==> config.mk <==
export PLATFORM = ihp-sg13g2
export DESIGN_NAME = falafel_lsu
export DESIGN_NICKNAME = d
export VERILOG_FILES = /design/src/rtl/falafel_lsu.sv
export SDC_FILE = /design/constraint.sdc
export NUM_CORES = 1
export LEC_CHECK = 0
export BUFFER_PORTS_ARGS = -buffer_cell sg13g2_buf_4
export CAP_MARGIN = 10
export CORE_ASPECT_RATIO = 1.5
export CORE_MARGIN = 35
export CORE_UTILIZATION = 40
export CTS_BUF_LIST = sg13g2_buf_8
export DETAILED_ROUTE_END_ITERATION = 12
export PLACE_DENSITY = 0.72
export SLEW_MARGIN = 40
export SYNTH_ARGS = -nofsm -noshare
export SYNTH_HDL_FRONTEND = slang
export SYNTH_SLANG_ARGS = --single-unit
==> constraint.sdc <==
create_clock -name clk_i -period 2 [get_ports clk_i]
set_input_delay 0.4 -clock clk_i [delete_from_list [all_inputs] [get_ports clk_i]]
set_output_delay 0.4 -clock clk_i [all_outputs]
set_load 0.005 [all_outputs]
==> src/rtl/falafel_lsu.sv <==
// Falafel allocator load/store unit: turns header_req_t operations into single-beat
// 64-bit memory transactions on a req/gnt/rvalid port, one operation at a time.
package falafel_pkg;
  localparam logic [63:0] EMPTY_KEY              = '0;
  localparam logic [63:0] BLOCK_NEXT_ADDR_OFFSET = 64'd8;

  typedef enum logic [2:0] {
    LSU_NOP                     = 3'd0,
    LSU_LOCK                    = 3'd1,
    LSU_UNLOCK                  = 3'd2,
    LSU_LOAD                    = 3'd3,
    LSU_EDIT_SIZE_AND_NEXT_ADDR = 3'd4,
    LSU_EDIT_NEXT_ADDR          = 3'd5
  } lsu_op_t;

  typedef struct packed {
    logic [63:0] addr;
    logic [63:0] size;
    logic [63:0] next_addr;
  } header_t;

  typedef struct packed {
    header_t header;
    logic    val;
    lsu_op_t lsu_op;
  } header_req_t;

  typedef struct packed {
    header_t header;
    logic    val;
  } header_rsp_t;
endpackage

module falafel_lsu
  import falafel_pkg::*;
#(
  parameter logic [63:0] LOCK_ADDR    = 64'h1000,
  parameter int unsigned LOCK_BACKOFF = 4
) (
  input  logic        clk_i,
  input  logic        rst_ni,
  input  header_req_t req_i,
  output logic        req_ready_o,
  output header_rsp_t rsp_o,
  output logic        mem_req_o,
  input  logic        mem_gnt_i,
  output logic        mem_we_o,
  output logic [63:0] mem_addr_o,
  output logic [63:0] mem_wdata_o,
  input  logic        mem_rvalid_i,
  input  logic [63:0] mem_rdata_i
);

  typedef enum logic [3:0] {
    S_IDLE, S_LK_RD, S_LK_RWAIT, S_LK_BO, S_LK_WR,
    S_RD_SZ, S_RD_SZ_W, S_RD_NX, S_RD_NX_W, S_WR_SZ, S_WR_NX, S_RSP
  } state_t;

  localparam logic [31:0] BO_LAST = (LOCK_BACKOFF == 0) ? 32'd0 : 32'(LOCK_BACKOFF - 1);

  state_t      r_state, w_next;
  header_t     r_hdr, r_rsp_hdr;
  lsu_op_t     r_op;
  logic [31:0] r_bo_cnt;
  logic        w_accept, w_bo_done;
  logic [63:0] w_addr_nx;

  assign w_accept  = (r_state == S_IDLE) && req_i.val;
  assign w_bo_done = (r_bo_cnt == BO_LAST);
  assign w_addr_nx = r_hdr.addr + BLOCK_NEXT_ADDR_OFFSET;

  always_comb begin
    w_next      = r_state;
    req_ready_o = 1'b0;
    mem_req_o   = 1'b0;
    mem_we_o    = 1'b0;
    mem_addr_o  = '0;
    mem_wdata_o = '0;
    unique case (r_state)
      S_IDLE: begin
        req_ready_o = 1'b1;
        if (req_i.val) begin
          case (req_i.lsu_op)
            LSU_LOCK:                    w_next = S_LK_RD;
            LSU_UNLOCK:                  w_next = S_LK_WR;
            LSU_LOAD:                    w_next = (req_i.header.addr == EMPTY_KEY) ? S_RSP : S_RD_SZ;
            LSU_EDIT_SIZE_AND_NEXT_ADDR: w_next = S_WR_SZ;
            LSU_EDIT_NEXT_ADDR:          w_next = S_WR_NX;
            default:                     w_next = S_RSP;
          endcase
        end
      end
      S_LK_RD: begin
        mem_req_o  = 1'b1;
        mem_addr_o = LOCK_ADDR;
        if (mem_gnt_i) w_next = S_LK_RWAIT;
      end
      S_LK_RWAIT: begin
        if (mem_rvalid_i) begin
          if (mem_rdata_i == '0)      w_next = S_LK_WR;
          else if (LOCK_BACKOFF == 0) w_next = S_LK_RD;
          else                        w_next = S_LK_BO;
        end
      end
      S_LK_BO: begin
        if (w_bo_done) w_next = S_LK_RD;
      end
      S_LK_WR: begin
        // Shared by LOCK (take: write 1) and UNLOCK (release: write 0).
        mem_req_o   = 1'b1;
        mem_we_o    = 1'b1;
        mem_addr_o  = LOCK_ADDR;
        mem_wdata_o = (r_op == LSU_LOCK) ? 64'd1 : 64'd0;
        if (mem_gnt_i) w_next = S_RSP;
      end
      S_RD_SZ: begin
        mem_req_o  = 1'b1;
        mem_addr_o = r_hdr.addr;
        if (mem_gnt_i) w_next = S_RD_SZ_W;
      end
      S_RD_SZ_W: begin
        if (mem_rvalid_i) w_next = S_RD_NX;
      end
      S_RD_NX: begin
        mem_req_o  = 1'b1;
        mem_addr_o = w_addr_nx;
        if (mem_gnt_i) w_next = S_RD_NX_W;
      end
      S_RD_NX_W: begin
        if (mem_rvalid_i) w_next = S_RSP;
      end
      S_WR_SZ: begin
        mem_req_o   = 1'b1;
        mem_we_o    = 1'b1;
        mem_addr_o  = r_hdr.addr;
        mem_wdata_o = r_hdr.size;
        if (mem_gnt_i) w_next = S_WR_NX;
      end
      S_WR_NX: begin
        mem_req_o   = 1'b1;
        mem_we_o    = 1'b1;
        mem_addr_o  = w_addr_nx;
        mem_wdata_o = r_hdr.next_addr;
        if (mem_gnt_i) w_next = S_RSP;
      end
      S_RSP:   w_next = S_IDLE;
      default: w_next = S_IDLE;
    endcase
  end

  // The live header is shown during the pulse; afterwards the latched copy holds it.
  always_comb begin
    rsp_o        = '0;
    rsp_o.val    = (r_state == S_RSP);
    rsp_o.header = (r_state == S_RSP) ? r_hdr : r_rsp_hdr;
  end

  always_ff @(posedge clk_i or negedge rst_ni) begin
    if (!rst_ni) begin
      r_state   <= S_IDLE;
      r_hdr     <= '0;
      r_rsp_hdr <= '0;
      r_op      <= LSU_NOP;
      r_bo_cnt  <= '0;
    end else begin
      r_state <= w_next;
      if (w_accept) begin
        r_hdr <= req_i.header;
        r_op  <= req_i.lsu_op;
        if (req_i.lsu_op == LSU_LOAD && req_i.header.addr == EMPTY_KEY) begin
          r_hdr.size      <= '0;
          r_hdr.next_addr <= '0;
        end
      end
      if (r_state == S_RD_SZ_W && mem_rvalid_i) r_hdr.size      <= mem_rdata_i;
      if (r_state == S_RD_NX_W && mem_rvalid_i) r_hdr.next_addr <= mem_rdata_i;
      if (r_state == S_RSP) r_rsp_hdr <= r_hdr;
      if (r_state == S_LK_BO) r_bo_cnt <= w_bo_done ? '0 : r_bo_cnt + 32'd1;
    end
  end

endmodule

* Word level (Yosys, flattened, before mapping) *
Index checks and enable logic that the tools add are counted.

word-level totals
  bits in registers = 423
  word-level logic and storage cells = 81
  output and inout bits = 324
  input port bits = 264

operators by class
  multiplexer cells = 26
  equal/unequal tests = 28
  reduce and logical (&&, ||, !) cells = 16
  add/subtract/negate cells = 2

operator list
  kind                                            count
  one-hot mux 64 bit (3 select lines)             2
  two-way mux 128 bit                             2
  two-way mux 192 bit                             1
  logical NOT 64 bit                              2
  two-way mux 64 bit                              2
  adder 64 x 4 -> 64 bit, second input constant   1
  two-way mux 4 bit                               11
  one-hot mux 4 bit (10 select lines)             1
  adder 32 x 1 -> 32 bit, second input constant   1
  == test 32 x 2 -> 1 bit, second input constant  1
  two-way mux 32 bit                              1
  one-hot mux 4 bit (5 select lines)              1
  != test 2 bit, second input constant            9
  == test 4 x 3 -> 1 bit, second input constant   4
  == test 4 bit, second input constant            4
  AND reduction 10 bit                            1
  == test 4 x 2 -> 1 bit, second input constant   2
  OR reduction 2 bit                              4
  == test 3 x 1 -> 1 bit, second input constant   2
  == test 3 x 2 -> 1 bit, second input constant   2
  == test 3 bit, second input constant            2
  OR reduction 6 bit                              1
  == test 4 x 1 -> 1 bit, second input constant   1
  logical AND 1 bit                               4
  other kinds (6)                                 10

* Longest topological paths before layout *
Gate-level depths: netlist (run 1).

  word-level depth = 5
  depth in mapped cells = 11
  depth with buffers taken out = 6

* Worst setup path after synthesis (run 1) *
Ideal clock, no wire load.

  path type = register to output
  start = register r_hdr[134] (netlist bit)
  end = output mem_addr_o[49]
  data arrival time = 1,338 ps
  data required time = 1,600 ps
  buffers on the path = 4
  cell stages (with the launch flop) = 11
  setup slack = 262 ps
  cell sequence = dfrbpq_1 > buf_8 > and4_1 > buf_8 > and3_2 > buf_8 > and4_1 > buf_8 > nand4_1 > or2_1 > o21ai_1

between the ends
  cells in the longest elaborated chain, start to end = 2

ends and longest elaborated chain
  item                                 line  RTL
  start, declared                      62    header_t r_hdr, r_rsp_hdr;
  start signal, assigned               168   r_hdr <= req_i.header;
  adder 64 x 4 -> 64 bit               70    assign w_addr_nx = r_hdr.addr + BLOCK_NEXT_ADDR_OFFSET;
  one-hot mux 64 bit (3 select lines)  79    unique case (r_state)
  end, declared                        48    output logic [63:0] mem_addr_o,

No other way between the ends.

* Final worst setup path (run 1) *
  start = register r_hdr[149] (netlist bit)
  end = output mem_addr_o[49]

Same word-level chain as after synthesis.

==> flow_summary.ini, run 1 <==
[status]
run_status = complete, but fails checks
violations = setup timing

[sta]
final_hold_viol_count = 0
slew_violations = 0
finalCritPeriodShare = 1.11
max-slew-margin-rel = 0.801
drv_fanout = 0
final.setup.tns_ns = -6.42
fmax_ghz = 0.449
rsz0062_at_grt = yes
setup_viol = 55
fin_crit_ns = 2.23
worst_pin_slew_ns = 0.498
setup_slack_ns = -0.228
finClkSkew_ns = 0.0126

[global_route]
use_metal4 = 0.00536
metal2_usage = 0.240
grt-busiest-layer = Metal2
track_usage = 0.108
grt_pass1_wl_um = 171000
grt_overflow = 0
grt_max_degree = 9
metal3_usage = 0.190
antenna_found_initial = 0
grt_pass1_vias = 19500

[die]
die_w_um = 321
core_sq_mm = 0.0930
taps = 0
boundaryPins = 588
initial_core_util = 0.408
fp.dieH_um = 447
dieArea_sq_mm = 0.144
rows = 98

[logic_synthesis]
synthMuxAreaShare = 0.129
synth_xor_xnor_area_share = 0.0138
yosys-top-cells-area = dfrbpq_1 55%, mux2_1 13%, a22oi_1 5.6%, o21ai_1 5.0%, inv_1 3.1%
yosys_warnings = 1
synth_top_cell_by_area = dfrbpq_1
synth_cell_type_count = 34
yosys.area_share.simple = 0.0901
synth_area_sq_mm = 0.0379
ys_seq_elements = 423
yosysMostFrequentCell = dfrbpq_1
synth_compound_area_frac = 0.125
synthCells = 1980
ys_seq_area_frac = 0.547
ys.flop_type = dfrbpq_1
syn_area_per_cell_sq_um = 19.1
netlist_top_cells_count = 423 x dfrbpq_1, 269 x mux2_1, 213 x inv_1
syn-num-nets = 2244
yosysTopAreaCellShare = 0.547
synth_comb_area_leader = multiplexers

[setup_path]
crit_path_frequent_cell = and4_2
crit_type = flop to primary output
path_max_fanout = 3
startpoint_type = flop
path_cells = and4_2 > and4_1 > and4_2 > buf_1 > nand4_1 > or2_1 > o21ai_1 > buf_4
arrival_ns = 1.83
worstPathRequired_ns = 1.60
cp_slowest_cell = and4_2
end_kind = primary output
cp_top_family = simple AND/OR/NAND/NOR gates
cp_num_buf_inv = 2
critPathMaxStageDelay_ns = 0.24

[final_layout]
layout.nets = 3151
register_area_sq_mm = 0.0207
diodes = 0
syn2layout_area_growth_pct = 38.8
final_layout_size_suffix_gt1_frac = 0.330
fin_area_sq_mm = 0.0526
fillers = 4636
multi_input_area_sq_mm = 0.0139

[pwr]
peakVddDrop_uv = 19500
cellPowerDensity_mw_per_mm2 = 685
leakage_nw = 3060

[detailed_routing]
drt_wl_total_um = 126000
metal2Wirelength_um = 57200
vias = 19700
vias_per_cell = 6.81
wire_per_inst_um = 43.8
drcViolationCount = 0
drtIter0Drc = 1680
drtAntennaViolNets = 0
route.metal4.wl_um = 7180
dr_wl_metal3_um = 61800
drtPass1Iterations = 5

[clocking]
clk_latency_ns = 0.33
holdBufCountCts = 0
htree_num_levels = 3
cts_buffers = 62
clkSinkCount = 423
clockBufferDepth = 3
path_clk_slew_ns = 0.03
clockRootBuffer = buf_8
cts_tree = built

[run]
max_cap_violations = 0

[placed_design]
place_area_sq_mm = 0.0471
gp_congestion = 0.652
place_ws_ns = -0.250
dp_hpwl_um = 104000
io_buffers = 587

[min_path]
hp-class = input pin to flop
==> sequential cells by signal (all words and copies together), names as in the netlist <==
| register | count |
|---|---|
| r_bo_cnt | 32 |
| r_hdr | 192 |
| r_op | 3 |
| r_rsp_hdr | 192 |
| r_state | 4 |
==> power by group <==
part / internal [mW] / switching, mW
logic: 7.45 / 5.99
registers: 16.5 / 1.52
clock network: 2.39 / 2.13
total: 26.4 / 9.64
==> layout make-up <==
cell class,count,area share
flip-flops and latches,423,0.394
multi-input cells,1124,0.265
clock buffers,65,0.0292
clock inverters,1,0.000104
repair buffers,1063,0.289
inverters,213,0.0226
==> cells in the final DEF, fill, tap and decap left out, types with 9 or more instances in the layout <==
master    count
dfrbpq_2     13
o21ai_1     210
nor2b_1      13
a21o_1       19
nor3_1        9
nand2_1      56
xor2_1       14
and4_1        9
nor2_2       12
nor4_2       14
dfrbpq_1    410
buf_1       300
nor3_2       13
and2_1       16
inv_2        12
a21oi_1      22
buf_4       562
mux2_1      264
xnor2_1      22
a21oi_2      27
buf_8       162
buf_16       45
nand4_1      31
nor2_1       27
nand3_1      35
a22oi_1     196
buf_2        59
inv_1       201
nor4_1       55
==> layer usage <==
layer,part of all wire,vias up
Metal1,-,9103
Metal3,0.49,997
Metal4,0.057,31
Metal2,0.45,9551
Metal5,0.0013,-
==> kinds of logic after synthesis <==
logic type / Yosys count
compound gates: 476
xor+xnor: 36
buf+inv: 433
flops: 423
mux: 269
simple gates: 343
==> worst reg2reg max path, stage delays in order (launching register included) <==
cell      delay, ns
dfrbpq_2       0.22
buf_1          0.12
or2_1          0.15
nor3_2         0.09
and2_1         0.21
buf_1          0.24
buf_1          0.23
buf_1          0.20
mux2_1         0.19
==> per-stage QoR <==
stage / power, mW / util / hold slack, ns / std cells
after floorplan: 23.3 / - / 0.260 / 1980
after global placement: 29.4 / 0.506 / 0.273 / 2697
after detailed placement: 29.7 / 0.506 / 0.280 / 2697
after CTS: 34.4 / 0.530 / 0.195 / 2790
after global routing: 37.5 / 0.566 / 0.181 / 2889
final: 36.0 / 0.566 / 0.249 / 2889
==> path summary, 6_finish.rpt <==
kind / to / startpoint / slack, ns / cells after the start
setup / recovery: mem_addr_o[49] / r_hdr[149]$_DFFE_PN0P_ / -0.23 / 8
hold reg to reg: r_op[0]$_DFFE_PN0P_ / r_op[0]$_DFFE_PN0P_ / 0.29 / 2
max in group asynchronous: r_rsp_hdr[172]$_DFF_PN0_ / rst_ni / 1.00 / 4
hold / removal: r_hdr[107]$_DFFE_PN0P_ / req_i[111] / 0.25 / 3
min in group asynchronous: r_rsp_hdr[83]$_DFF_PN0_ / rst_ni / 0.47 / 2
setup reg to reg: r_hdr[149]$_DFFE_PN0P_ / r_state[3]$_DFFE_PN0P_ / 0.23 / 8
==> what timing repair did <==
action / 4_1_cts / 5_1_grt
setup endpoints to repair: 293 / 283
pin swaps: 62 / 101
resized for setup: 103 / 275
setup buffers: 28 / 110
Power figures use the tool's default switching activity.
==> run 2, diff against run 1 <==
--- a/config.mk
+++ b/config.mk
@@ -12,7 +12,7 @@
 export CORE_UTILIZATION = 40
 export CTS_BUF_LIST = sg13g2_buf_8
 export DETAILED_ROUTE_END_ITERATION = 12
-export PLACE_DENSITY = 0.72
+export PLACE_DENSITY = 0.7
 export SLEW_MARGIN = 40
 export SYNTH_ARGS = -nofsm -noshare
 export SYNTH_HDL_FRONTEND = slang
==> flow_summary.ini, run 2 (synthesis results as in run 1) <==
[setup_path]
crit_type = flop to primary output
path_max_fanout = 4
startpoint_type = flop
end_kind = primary output
arrival_ns = 1.78
worstPathRequired_ns = 1.60

[global_route]
grt_overflow = 0
grt_pass1_wl_um = 172000
grt_max_degree = 9
antenna_found_initial = 0
grt_pass1_vias = 19300
track_usage = 0.110

[detailed_routing]
wire_per_inst_um = 44.1
drtAntennaViolNets = 0
drt_wl_total_um = 127000
vias_per_cell = 6.75
drtPass1Iterations = 5
vias = 19500
drcViolationCount = 0
drtIter0Drc = 1603

[pwr]
p_total_mw = 35.7
leakage_nw = 3050
cellPowerDensity_mw_per_mm2 = 690
peakVddDrop_uv = 14700

[die]
fp.dieH_um = 447
rows = 98
taps = 0
core_sq_mm = 0.0930
initial_core_util = 0.408
boundaryPins = 588
dieArea_sq_mm = 0.144
die_w_um = 321

[sta]
fmax_ghz = 0.459
finClkSkew_ns = 0.00996
worst_pin_slew_ns = 0.354
slew_violations = 0
rsz0062_at_grt = yes
setup_slack_ns = -0.181
final_hold_viol_count = 0
fin_crit_ns = 2.18
setup_viol = 44
finalCritPeriodShare = 1.09
max-slew-margin-rel = 0.859
drv_fanout = 0

[final_layout]
layout.nets = 3152
fin_cells = 2890
fillers = 4818
syn2layout_area_growth_pct = 36.5
final_cell_mix = 592 x buf_4, 411 x dfrbpq_1, 318 x buf_1
diodes = 0
reg_top3 = r_hdr (192), r_rsp_hdr (192), r_bo_cnt (32)
final_layout_size_suffix_gt1_frac = 0.318
final_common_cell = buf_4

[placed_design]
placedCellCount = 2706
gp_congestion = 0.643
place_ws_ns = -0.190
io_buffers = 587
dp_hpwl_um = 106000

[clocking]
cts_buffers = 62
clockRootBuffer = buf_8
path_clk_slew_ns = 0.03
clkSinkCount = 423
cts_tree = built
htree_num_levels = 3
clockBufferDepth = 3
holdBufCountCts = 0
clk_latency_ns = 0.32

[run]
max_cap_violations = 0

[min_path]
hp-class = input pin to flop

[status]
run_status = complete, but fails checks
violations = setup timing
## run 2: final timing paths
check / from / endpoint / slack, ns / cells past startpoint
worst min-delay path: req_i[113] / r_hdr[109]$_DFFE_PN0P_ / 0.25 / 3
worst min register to register: r_bo_cnt[31]$_DFFE_PN0P_ / r_bo_cnt[31]$_DFFE_PN0P_ / 0.29 / 1
worst max register to register: r_state[2]$_DFFE_PN0P_ / r_rsp_hdr[133]$_DFF_PN0_ / -0.05 / 21
max in group asynchronous: rst_ni / r_hdr[43]$_DFFE_PN0P_ / 0.99 / 4
worst max-delay path: r_hdr[147]$_DFFE_PN0P_ / mem_addr_o[31] / -0.18 / 9
min in group asynchronous: rst_ni / r_rsp_hdr[82]$_DFF_PN0_ / 0.35 / 1
## run 2: critical path, cell delays in order (launching register included)
cell,delay [ns]
dfrbpq_1,0.18
and4_2,0.21
nand4_1,0.15
buf_2,0.14
buf_1,0.09
nor4_2,0.19
and2_2,0.19
nand2_2,0.06
o21ai_1,0.13
buf_4,0.13
## run 2: final cells by class
cell class              count  area (sq um)  area share
clock buffers              65          1530      0.0296
clock inverters             1          5.44    0.000105
multi-input cells        1124         13900       0.268
repair buffers           1064         14400       0.278
inverters                 213          1170      0.0226
flip-flops and latches    423         20700       0.401
## run 2: timing repair
item	in CTS	in global routing
setup endpoints to repair	287	266
resized for setup	122	173
setup buffers	32	89
pin swaps	49	57
## run 2: where the power goes
part	internal, mW	switching [mW]
clock	2.39	2.13
sequential	16.5	1.45
combinational	7.18	6.03
total	26.1	9.61
## run 2: through the flow
stage	cell area (sq um)	setup TNS [ns]	utilization	hold WS (ns)
after floorplan	37900	0	-	0.260
after global placement	47200	-0.929	0.507	0.272
after detailed placement	47200	-2.71	0.507	0.279
after CTS	49500	-4.31	0.533	0.195
after global routing	51700	-19.34	0.556	0.177
final	51700	-4.57	0.556	0.247
## run 2: metal layers
metal	routed length, um	up-vias	track usage
Metal1	-	9113	-
Metal4	6550	13	0.00444
Metal2	58200	9480	0.244
Metal3	62400	906	0.194
Metal5	114	-	0
==> run 3, diff against run 2 <==
--- a/config.mk
+++ b/config.mk
@@ -7,8 +7,8 @@
 export LEC_CHECK = 0
 export BUFFER_PORTS_ARGS = -buffer_cell sg13g2_buf_4
 export CAP_MARGIN = 10
-export CORE_ASPECT_RATIO = 1.5
-export CORE_MARGIN = 35
+export CORE_ASPECT_RATIO = 1.4
+export CORE_MARGIN = 20
 export CORE_UTILIZATION = 40
 export CTS_BUF_LIST = sg13g2_buf_8
 export DETAILED_ROUTE_END_ITERATION = 12
==> flow_summary.ini, run 3 (synthesis results as in run 1) <==
[final_layout]
final_cell_mix = 571 x buf_4, 417 x dfrbpq_1, 302 x buf_1
final_layout_size_suffix_gt1_frac = 0.331
fin_area_sq_mm = 0.0526
diodes = 0
final_common_cell = buf_4
reg_top3 = r_hdr (192), r_rsp_hdr (192), r_bo_cnt (32)
layout.nets = 3162
syn2layout_area_growth_pct = 38.7

[sta]
fin_crit_ns = 2.19
final.setup.tns_ns = -5.03
setup_slack_ns = -0.186
rsz0062_at_grt = yes
drv_fanout = 0
final_hold_viol_count = 0
setup_viol = 58
finClkSkew_ns = 0.0111
fmax_ghz = 0.458
finalCritPeriodShare = 1.09
worst_pin_slew_ns = 0.496
max-slew-margin-rel = 0.802
slew_violations = 0

[die]
rows = 95
dieArea_sq_mm = 0.121
initial_core_util = 0.406
boundaryPins = 588
fp.dieH_um = 404
core_sq_mm = 0.0933
taps = 0
die_w_um = 300

[setup_path]
crit_type = flop to primary output
cp_top_family = simple AND/OR/NAND/NOR gates
arrival_ns = 1.79
r2r_start = r_state[2]$_DFFE_PN0P_
worstPathRequired_ns = 1.60
startpoint_type = flop
path_cells = and4_1 > buf_2 > nand4_1 > nor4_2 > buf_4 > nand3_1 > o21ai_1 > buf_4
critPathMaxStageDelay_ns = 0.22
startpoint = r_hdr[165]$_DFFE_PN0P_
path_max_fanout = 8
cp_slowest_cell = and4_1
crit_path_frequent_cell = buf_4
cp_num_buf_inv = 3
end_kind = primary output

[min_path]
hp-start = req_i[42]
hp-class = input pin to flop

[clocking]
holdBufCountCts = 0
cts_tree = built
clockRootBuffer = buf_8
htree_num_levels = 3
clockBufferDepth = 3
clkSinkCount = 423
path_clk_slew_ns = 0.03
cts_buffers = 63
clk_latency_ns = 0.32

[detailed_routing]
drcViolationCount = 0
drtIter0Drc = 1605
drtAntennaViolNets = 0
vias = 19700
vias_per_cell = 6.79
drt_wl_total_um = 119000
drtPass1Iterations = 5
wire_per_inst_um = 41.0

[global_route]
antenna_found_initial = 0
grt_overflow = 0
grt_pass1_vias = 19500
track_usage = 0.121
grt_pass1_wl_um = 165000
grt_max_degree = 9

[pwr]
leakage_nw = 3070
p_total_mw = 36.1
peakVddDrop_uv = 10900
cellPowerDensity_mw_per_mm2 = 687

[placed_design]
dp_hpwl_um = 96700
io_buffers = 587
place_area_sq_mm = 0.0472
gp_congestion = 0.677

[run]
max_cap_violations = 0

[status]
run_status = complete, but fails checks
violations = setup timing
==> run 3: changes by cell type in the layout (fill, tap and decap cells not counted), sizes merged <==
cell  before   now
buf     1129  1138
inv      214   216
==> run 3: routing by layer <==
layer | routed length (um) | up-vias | part of all wire | global-route usage
Metal4 | 6840 | 62 | 0.058 | 0.00559
Metal5 | 960 | - | 0.0081 | 0.00184
Metal3 | 59300 | 1054 | 0.50 | 0.217
Metal2 | 51800 | 9451 | 0.44 | 0.264
Metal1 | - | 9133 | - | -
==> run 3: stage by stage <==
stage	hold WS (ns)	std cells	utilization	worst slack (ns)
6_report	0.248	2901	0.564	-0.186
5_1_grt	0.181	2901	0.564	-0.325
4_1_cts	0.202	2812	0.531	-0.183
3_5_place_dp	0.276	2708	0.507	0.0454
3_3_place_gp	0.273	2705	0.506	0.0550
2_1_floorplan	0.260	1980	-	0.262
==> run 3: final timing paths <==
kind,depth (start not counted),endpoint,slack (ns)
setup / recovery,8,mem_addr_o[42],-0.19
hold / removal,3,r_hdr[38]$_DFFE_PN0P_,0.25
setup reg to reg,12,r_hdr[37]$_DFFE_PN0P_,0.07
hold reg to reg,1,r_bo_cnt[1]$_DFFE_PN0P_,0.29
max in group asynchronous,6,r_hdr[25]$_DFFE_PN0P_,0.69
min in group asynchronous,1,r_hdr[11]$_DFFE_PN0P_,0.34
==> run 3: worst reg2reg max path, stage by stage, from the launching register on <==
cell and delay, ns:
dfrbpq_2 0.20, buf_1 0.08, nand2b_2 0.15, buf_8 0.10
buf_8 0.07, buf_1 0.08, buf_1 0.08, nor4_2 0.13
buf_1 0.25, buf_1 0.24, buf_1 0.24, a22oi_1 0.13
o21ai_1 0.06
==> run 3: repair_timing <==
item	4_1_cts	5_1_grt
setup buffers	37	90
resized for setup	117	268
setup endpoints to repair	252	248
cloned	0	0
pin swaps	51	79
==> run 3: cell type report <==
class,instances,area [sq um]
multi-input cells,1124,13900
repair buffers,1073,15200
fillers,4676,40700
inverters,213,1190
clock inverters,3,30.8
clock buffers,65,1530
flip-flops and latches,423,20700
==> run 3: report_power, final <==
part	internal (mW)	total [mW]	switching (mW)
logic	7.48	13.6	6.15
clock network	2.41	4.58	2.17
registers	16.5	17.9	1.39
